### src/rtl/mux_scan_sequencer.sv
// ============================================================================
// Module   : mux_scan_sequencer
// Purpose  : Steps 4:1 mux selects through channels 0..3 and packs captured y into a word.
// Revision : 1.0
// ============================================================================
`default_nettype none

module mux_scan_sequencer #(
  parameter int DWELL = 2
) (
  input  logic       clk,
  input  logic       rst_n,
  input  logic       start,
  input  logic       continuous,
  input  logic       y,
  output logic       s1,
  output logic       s0,
  output logic [3:0] sample,
  output logic       valid,
  output logic       changed,
  output logic       busy
);

  localparam int            CW   = (DWELL > 1) ? $clog2(DWELL) : 1;
  localparam logic [CW-1:0] LAST = CW'(DWELL - 1);

  typedef enum logic [0:0] {
    IDLE = 1'b0,
    SCAN = 1'b1
  } state_t;

  state_t          r_state;
  logic [1:0]      r_ch;
  logic [CW-1:0]   r_dcnt;
  logic [2:0]      r_shadow;
  logic [3:0]      w_word;

  // Channel 3 is never shadowed: it goes straight into the word with the other three.
  assign w_word = {y, r_shadow};

  always_ff @(posedge clk or negedge rst_n) begin
    if (!rst_n) begin
      r_state  <= IDLE;
      r_ch     <= 2'd0;
      r_dcnt   <= '0;
      r_shadow <= 3'b000;
      s1       <= 1'b0;
      s0       <= 1'b0;
      sample   <= 4'b0000;
      valid    <= 1'b0;
      changed  <= 1'b0;
      busy     <= 1'b0;
    end else begin
      valid   <= 1'b0;
      changed <= 1'b0;
      case (r_state)
        IDLE: begin
          if (start) begin
            r_state <= SCAN;
            r_ch    <= 2'd0;
            r_dcnt  <= '0;
            s1      <= 1'b0;
            s0      <= 1'b0;
            busy    <= 1'b1;
          end
        end
        SCAN: begin
          if (r_dcnt != LAST) begin
            r_dcnt <= r_dcnt + 1'b1;
          end else begin
            r_dcnt <= '0;
            if (r_ch != 2'd3) begin
              r_shadow[r_ch] <= y;
              r_ch           <= r_ch + 2'd1;
              {s1, s0}       <= r_ch + 2'd1;
            end else begin
              sample   <= w_word;
              valid    <= 1'b1;
              changed  <= (w_word != sample);
              r_ch     <= 2'd0;
              {s1, s0} <= 2'b00;
              if (!continuous) begin
                r_state <= IDLE;
                busy    <= 1'b0;
              end
            end
          end
        end
        default: r_state <= IDLE;
      endcase
    end
  end

endmodule

`default_nettype wire
### config.mk
export PLATFORM = asap7
export DESIGN_NAME = mux_scan_sequencer
export DESIGN_NICKNAME = d
export VERILOG_FILES = /design/src/rtl/mux_scan_sequencer.sv
export SDC_FILE = /design/constraint.sdc
export NUM_CORES = 1
export LEC_CHECK = 0
export ABC_AREA = 1
export BUFFER_PORTS_ARGS = -buffer_cell BUFx4_ASAP7_75t_R
export CORE_MARGIN = 1
export CORE_UTILIZATION = 30
export CORNER = TC
export DETAILED_ROUTE_END_ITERATION = 8
export PLACE_DENSITY = 0.57
export SLEW_MARGIN = 20
export SYNTH_ARGS = -nofsm -noshare
export SYNTH_HDL_FRONTEND = slang
export SYNTH_SLANG_ARGS = --single-unit
### constraint.sdc
# times in ps, capacitances in fF
create_clock -name clk -period 175 [get_ports clk]
set_input_delay 17.5 -clock clk [delete_from_list [all_inputs] [get_ports clk]]
set_output_delay 17.5 -clock clk [all_outputs]
set_load 1 [all_outputs]
==> out/results.ini, run 1 <==
[logic_synthesis]
yosysTopAreaCell=DFFASRHQNx1
synth_area_per_cell_sq_um=0.148
synthesis.area_sq_um=11.3
yosysTopAreaCellShare_pct=47.1
seq_area_frac_synth_pct=47.1
synthCells=76
synth_cell_type_count=19
ys_warn_count=1
synthTopCellsByArea=DFFASRHQNx1 (47%), OAI21x1 (7.2%), NAND2x1 (7.0%), NAND3x1 (5.7%), AO21x1 (5.4%)
ys_seq_elements=14

[place]
preCtsSetupSlack_ps=-8.31
dp_hpwl_um=145
io_buffers=13
place_congestion=0.457

[power]
power_density_mw_per_mm2=42000
p_int_w=0.000451
p_clk_share_pct=9.4
switching_share_pct=37.8
seq_power_share_pct=25.1
ir_worst_vdd_v=0.00827
comb_power_share_pct=65.6
p_leak_nw=12.4
p_switching_w=0.000274

[routing]
vias_per_cell=4.35
ant_nets=0
post-route-drc-count=0
dr.pass1.iters=2
first_iter_violations=18
routedWlPerCell_um=1.07
wl_m3_um=95
routed_wl_um=185
wl_m4_um=15
vias=753
wl_m2_um=68

[finish]
drive_above_1_share_pct=46.5
area_growth_pct=53.4
final_common_cell=BUFx3
fin_util_pct=47.7
nets=135
antenna_cells=0
final_cell_mix=BUFx3 (20), DFFASRHQNx1 (14), TIEHIx1 (14)

[setup_path]
crit_path_start_kind=register
cp_max_fo=2
worstPathArrival_ps=171
critical_path_class=reg -> out
cp.required_ps=158
setup.worst_path.end_class=primary output

[grt]
grt_pass1_vias=751
track_usage_pct=3.80
grt_pass1_wl_um=315
grt-ovfl-total=0
grt_max_degree=15

[status]
violations=negative setup slack
outcome=finished with violations

[clock_network]
cts_buffer_depth=2
cts.sinks=14
cts_buffers=3
cts-htree-levels=1
clk_pin_slew_ps=27
clock_latency_ps=42
cts_tree=done
cts_root_buffer=BUFx2

[sta]
rsz0062_at_grt=true
worst_slew_pin_slew_ps=63.2
fin_skew_ps=1.40
setup_violations=9
post-route-period-util_pct=108
timing.final.ws_setup_ps=-13.2
min_period_ps=188
hold_viol_final=0
clock.fmax_ghz=5.31
final-max-slew-violation-count=0
relSlewSlack_pct=80.3

[die]
start_util_pct=31.1
pin_count=14
die_width_um=8.13
core_sq_um=36.2
die_y_um=8.13
die_area_sq_um=66.1
rows=22

[worst_hold_path]
min_path_type=in -> reg

[job]
maxCapViolCount=0

[per-stage QoR]
step                      hold slack [ps]  setup TNS, ps  area [sq um]  instances  total power (W)
final                                4.82          -30.0          17.3        173         0.000726
after global routing                 3.87           -112          17.3        173         0.000755
after CTS                            4.51          -21.3          16.5        167         0.000694
after detailed placement             24.4          -32.8          15.5        158         0.000594
after floorplan                     -3.66           -146          11.8         89         0.000457
after global placement               24.4          -16.4          15.5        158         0.000588
[critical path, stage by stage (launching register included)]
cell and delay [ps]:
DFFASRHQNx1 65, BUFx3 27, INVx4 8, BUFx6f 14, BUFx6f 14
[worst paths after layout]
| path | start | to | slack [ps] | depth (start not counted) |
|---|---|---|---|---|
| worst max register to register | r_ch[0] | r_shadow[2] | -3 | 7 |
| worst min-delay path | y | sample[3] | 5 | 3 |
| worst max-delay path | r_ch[0] | s0 | -13 | 4 |
| max in group asynchronous | rst_n | r_ch[1] | 142 | 3 |
| worst min register to register | busy | busy | 65 | 3 |
| min in group asynchronous | rst_n | valid | 11 | 3 |
[final cells by class]
cell class	instances	area, sq um
flip-flops and latches	14	5.31
multi-input cells	42	5.00
clock buffers	4	0.394
fillers	196	19.0
inverters	16	0.802
repair buffers	39	3.89
well taps	44	1.28
tie cells	14	0.612
[Yosys cell counts]
cell	instances
NAND3x1	4
AO21x1	7
BUFx2	1
OA21x2	1
INVx4	1
NOR2x1	4
AOI21x1	2
NOR2x2	2
INVx2	1
INVx3	1
XOR2x2	3
BUFx6f	2
NAND2x1	9
OAI21x1	7
INVx1	13
NAND2x2	2
TIEHIx1	1
DFFASRHQNx1	14
XNOR2x2	1
[power groups by stage]
stage	registers [W]	logic (W)	clock network [W]
2_1_floorplan	0.000201	0.000257	0
3_3_place_gp	0.000193	0.000395	0
3_5_place_dp	0.000194	0.000400	0
4_1_cts	0.000188	0.000436	0.0000695
5_1_grt	0.000185	0.000498	0.0000724
6_report	0.000182	0.000476	0.0000680
[metal layers]
metal	GRT usage, %	share of wire [%]	up-vias
M7	0	0	-
M6	0	0	0
M5	1.25	2.7	0
M4	2.50	8.1	7
M3	7.48	51	25
M2	7.43	37	401
M1	-	-	320
[sequential cells by signal, summed over array words and instances (netlist names)]
name,flops
r_shadow,3
busy,1
sample,4
r_dcnt,1
valid,1
r_state,1
changed,1
r_ch,2
[logic make-up after synthesis]
family	count (synthesis)	share of synthesized area, %
buffers and inverters	19	10.2
AO/OA/AOI/OAI	17	15.7
flip-flops	14	47.1
AND/OR/NAND/NOR	21	21.0
XOR/XNOR	4	5.69
other	1	0.388
[timing repair]
item | 4_1_cts | 5_1_grt
pin swaps | 2 | 4
gates resized for setup | 7 | 5
hold buffers | 2 | 0
endpoints found under the setup margin | 12 | 19
setup buffers | 3 | 6
endpoints found under the hold margin | 14 | 0
(Power assumes the default switching activity.)
==> run 2: changes to the inputs <==
- MAX_ROUTING_LAYER: not set -> M5
- SETUP_SLACK_MARGIN: not set -> 2.0
==> out/results.ini, run 2 (synthesis gave the netlist of run 1 again) <==
[power]
comb_power_share_pct=66.9  ; +1.3 points
finalPower_w=0.000751  ; +3.5%
seq_power_share_pct=24.0  ; -1.1 points
switching_share_pct=37.8  ; about the same
p_leak_nw=12.9  ; +4.1%
p_switching_w=0.000284  ; +3.6%
ir_worst_vdd_v=0.00844  ; +2.1%
p_int_w=0.000467  ; +3.4%
power_density_mw_per_mm2=42400  ; +1.1%
p_clk_share_pct=9.1  ; -0.3 points

[routing]
wl_m2_um=77  ; +13%
routed_wl_um=186  ; +0.54%
ant_nets=0  ; unchanged
vias_per_cell=4.35  ; about the same
post-route-drc-count=0  ; unchanged
wl_m4_um=10  ; -33%
wl_m3_um=90  ; -5.3%
first_iter_violations=10  ; -8
dr.pass1.iters=2  ; unchanged
routedWlPerCell_um=1.06  ; -0.61%
vias=761  ; +1.1%

[sta]
fin_skew_ps=3.14  ; +1.74 ps
timing.final.ws_setup_ps=-13.5  ; -0.299 ps
hold_viol_final=0  ; unchanged
worst_slew_pin_slew_ps=64.2  ; +1.06 ps
final-max-slew-violation-count=0  ; unchanged
relSlewSlack_pct=79.9  ; -0.33 points
rsz0062_at_grt=true
min_period_ps=188  ; +0.299 ps
post-route-period-util_pct=108  ; +0.17 points
clock.fmax_ghz=5.31  ; -0.16%
setup_violations=9  ; unchanged
hold_ws_ps=5.26  ; +0.437 ps

[setup_path]
crit_path_start_kind=register
cp_max_fo=2  ; unchanged
r2r-start=r_ch[0]
setup.worst_path.end_class=primary output
timing.rr.end=r_shadow[2]
reg2regPathDepth=6  ; -1
critical_path_class=reg -> out
crit_start=r_ch[0]
regToRegSetupSlack_ps=-4  ; about the same
worstPathArrival_ps=171  ; about the same
cp.required_ps=158  ; about the same

[place]
dp_hpwl_um=139  ; -3.8%
dpl.cell_count=158  ; unchanged
place_congestion=0.521  ; +14%
io_buffers=13  ; unchanged
preCtsSetupSlack_ps=-9.48  ; -1.17 ps

[finish]
reg_top3=sample x4, r_shadow x3, r_ch x2
area_growth_pct=57.1
fin_cells=175  ; +1.2%
multiInputGateArea_sq_um=5.12  ; +2.3%
seq_area_sq_um=5.31  ; unchanged
largest_register_ffs=4  ; unchanged
final_common_cell=BUFx3
drive_above_1_share_pct=49.6  ; +3.1 points
antenna_cells=0  ; unchanged
regMostFlops=sample
fin_util_pct=48.8  ; +1.1 points
nFillCells=198  ; +1.0%
final_cell_mix=BUFx3 (20), DFFASRHQNx1 (14), TIEHIx1 (14)
nets=137  ; +1.5%

[die]
rows=22  ; unchanged
core_sq_um=36.2  ; unchanged
die_width_um=8.13  ; unchanged
pin_count=14  ; unchanged
die_area_sq_um=66.1  ; unchanged
die_y_um=8.13  ; unchanged
start_util_pct=31.1  ; unchanged

[clock_network]
cts_tree=done
cts-htree-levels=1  ; unchanged
cts.sinks=14  ; unchanged
cts_root_buffer=BUFx2
clock_latency_ps=43  ; about the same
clk_pin_slew_ps=27  ; about the same
cts_buffer_depth=2  ; unchanged
cts_buffers=3  ; unchanged

[grt]
grt_pass1_vias=762  ; +1.5%
grt-ovfl-total=0  ; unchanged
grt_max_degree=15  ; unchanged
track_usage_pct=5.20  ; +1.4 points
grt_pass1_wl_um=331  ; +5.1%

[status]
violations=negative setup slack
outcome=finished with violations

[worst_hold_path]
hp-start=y
hold_depth=3  ; unchanged
min_to=sample[3]
min_path_type=in -> reg

[job]
maxCapViolCount=0  ; unchanged

==> run 2: how the worst max path moves through the flow <==
stage                   to
6_report                s0
5_1_grt                 s0
4_1_cts                 s0
3_5_place_dp   r_shadow[2]
3_3_place_gp   r_shadow[2]
2_1_floorplan    sample[0]
==> run 2: power by group through the flow <==
stage          Sequential (W)  Combinational [W]   Clock, W
6_report             0.000180           0.000503  0.0000683
5_1_grt              0.000183           0.000524  0.0000728
4_1_cts              0.000185           0.000476  0.0000700
3_5_place_dp         0.000194           0.000398          0
3_3_place_gp         0.000193           0.000395          0
2_1_floorplan        0.000201           0.000257          0
==> run 2: stage by stage <==
step / setup TNS [ps] / area (sq um)
2_1_floorplan: -146 / 11.8
3_3_place_gp: -8.63 / 15.5
3_5_place_dp: -18.8 / 15.5
4_1_cts: -20.2 / 17.2
5_1_grt: -95.6 / 17.7
6_report: -27.1 / 17.7
==> run 2: timing repair <==
item                       4_1_cts  5_1_grt
pin swaps                        7        4
gates resized for setup         13        6
hold endpoints to repair        14        0
setup buffers                    8        3
hold buffers                     2        0
setup endpoints to repair       13       19
==> run 2: layer usage <==
| metal | GRT usage [%] | share of wire, % |
|---|---|---|
| M5 | 2.10 | 4.3 |
| M7 | - | 0 |
| M4 | 1.25 | 5.4 |
| M6 | - | 0 |
| M3 | 7.53 | 48 |
| M2 | 8.69 | 41 |
==> run 2: critical path, cell delays in order, from the launching register on <==
cell and delay, ps:
DFFASRHQNx1 64, BUFx3 27, INVx4 8, BUFx6f 15, BUFx6f 14
==> run 2: area by class of cell <==
type                            count  share of cell area, %
Sequential cell                    14                   30.0
Multi-Input combinational cell     42                   28.9
Timing Repair Buffer               41                   23.5
Tap cell                           44                   7.25
Inverter                           16                   4.70
Tie cell                           14                   3.46
Clock buffer                        4                   2.22
==> run 3: changes to the inputs <==
- SKIP_LAST_GASP: not set -> 1
==> out/results.ini, run 3 (synthesis gave the netlist of run 1 again) <==
[status]
outcome=finished with violations
violations=negative setup slack

[finish]
seq_area_sq_um=5.31  ; unchanged
largest_register_ffs=4  ; unchanged
fin_util_pct=48.6  ; -0.28 points
area_growth_pct=56.1
multiInputGateArea_sq_um=5.06  ; -1.1%
final_cell_mix=BUFx3 (21), DFFASRHQNx1 (14), TIEHIx1 (14)
nFillCells=198  ; unchanged
final_common_cell=BUFx3
drive_above_1_share_pct=48.1  ; -1.5 points
antenna_cells=0  ; unchanged
fin_cells=175  ; unchanged
reg_top3=sample x4, r_shadow x3, r_ch x2
regMostFlops=sample
nets=137  ; unchanged

[sta]
hold_viol_final=0  ; unchanged
clock.fmax_ghz=5.31  ; about the same
relSlewSlack_pct=80.1  ; +0.15 points
rsz0062_at_grt=true
worst_slew_pin_slew_ps=63.7  ; -0.474 ps
setup_violations=3  ; -6
setup_tns_ps=-18.7  ; +8.47 ps
fin_skew_ps=3.17  ; +0.0320 ps
timing.final.ws_setup_ps=-13.4  ; +0.0887 ps
hold_ws_ps=5.25  ; -0.00694 ps
min_period_ps=188  ; -0.0887 ps
final-max-slew-violation-count=0  ; unchanged
post-route-period-util_pct=108  ; about the same

[die]
die_y_um=8.13  ; unchanged
die_area_sq_um=66.1  ; unchanged
die_width_um=8.13  ; unchanged
rows=22  ; unchanged
core_sq_um=36.2  ; unchanged
start_util_pct=31.1  ; unchanged
pin_count=14  ; unchanged

[clock_network]
cts.sinks=14  ; unchanged
cts_root_buffer=BUFx2
cts-htree-levels=1  ; unchanged
cts_tree=done
cts_buffer_depth=2  ; unchanged
cts_buffers=3  ; unchanged
clk_pin_slew_ps=27  ; about the same
clock_latency_ps=43  ; about the same

[routing]
routed_wl_um=186  ; unchanged
dr.pass1.iters=2  ; unchanged
post-route-drc-count=0  ; unchanged
vias_per_cell=4.31  ; -0.79%
routedWlPerCell_um=1.06  ; unchanged
first_iter_violations=7  ; -3
ant_nets=0  ; unchanged
vias=755  ; -0.79%

[worst_hold_path]
min_path_type=in -> reg
min_to=sample[3]
hp-start=y
hold_depth=3  ; unchanged

[setup_path]
regToRegSetupSlack_ps=-4  ; about the same
crit_start=r_ch[0]
worstPathArrival_ps=171  ; about the same
r2r-start=r_ch[0]
reg2regPathDepth=6  ; unchanged
cp_max_fo=2  ; unchanged
crit_path_start_kind=register
critical_path_class=reg -> out
cp.required_ps=158  ; about the same
timing.rr.end=r_shadow[2]
setup.worst_path.end_class=primary output

[grt]
grt_pass1_wl_um=333  ; +0.60%
grt_pass1_vias=761  ; -0.13%
grt_max_degree=15  ; unchanged
grt-ovfl-total=0  ; unchanged
track_usage_pct=5.23  ; +0.029 points

[place]
place_congestion=0.521  ; unchanged
dpl.cell_count=158  ; unchanged
io_buffers=13  ; unchanged
dp_hpwl_um=139  ; unchanged
preCtsSetupSlack_ps=-9.48  ; unchanged

[power]
ir_worst_vdd_v=0.00847  ; +0.38%
power_density_mw_per_mm2=42400  ; about the same
p_leak_nw=12.7  ; -1.1%

[job]
maxCapViolCount=0  ; unchanged

-- run 3: cell count changes in the layout (fill, tap and decap cells not counted) --
cell and change:
BUFx3 +1, BUFx4f -1, INVx1 +1, INVx2 -1, NAND2x1 +1, NAND2x2 -1
-- run 3: repair_timing --
item / CTS / global route
cloned: 0 / 0
endpoints found under the setup margin: 13 / 19
endpoints found under the hold margin: 14 / 0
hold buffers: 2 / 0
setup buffers: 8 / 3
resized for setup: 12 / 4
pin swaps: 7 / 1
-- run 3: worst max path at each step --
| stage | cells past startpoint | end | slack (ps) |
|---|---|---|---|
| floorplan | 4 | sample[0] | -16 |
| global placement | 5 | r_shadow[2] | -6 |
| detailed placement | 5 | r_shadow[2] | -9 |
| CTS | 4 | s0 | -14 |
| global route | 4 | s0 | -19 |
| finish | 4 | s0 | -13 |
-- run 3: layer usage --
metal  vias up  GRT usage [%]  routed length [um]
M1         324              -                   -
M2         401           8.69                  77
M3          22           7.63                  91
M4           8           1.25                  10
M5           0           2.10                   6
M6           0              -                   0
M7           -              -                   0
-- run 3: final cells by class --
cell class	count	share of cell area (%)
Tie cell	14	3.48
Timing Repair Buffer	41	23.4
Clock buffer	4	2.24
Sequential cell	14	30.2
Inverter	16	4.64
Multi-Input combinational cell	42	28.7
Tap cell	44	7.29
-- run 3: critical path, cell delays in order, from the launching register on --
cell and delay [ps]:
DFFASRHQNx1 64, BUFx3 27, INVx4 8, BUFx6f 15, BUFx6f 14
-- run 3: report_power, final --
part           internal [W]  switching (W)
logic              0.000273       0.000225
clock network     0.0000367      0.0000318
registers          0.000155      0.0000253
total              0.000465       0.000282
-- run 3: stage by stage --
step           instance area, sq um  power (W)
3_5_place_dp                   15.5   0.000592
3_3_place_gp                   15.5   0.000588
6_report                       17.6   0.000747
4_1_cts                        17.2   0.000727
5_1_grt                        17.6   0.000776
2_1_floorplan                  11.8   0.000457
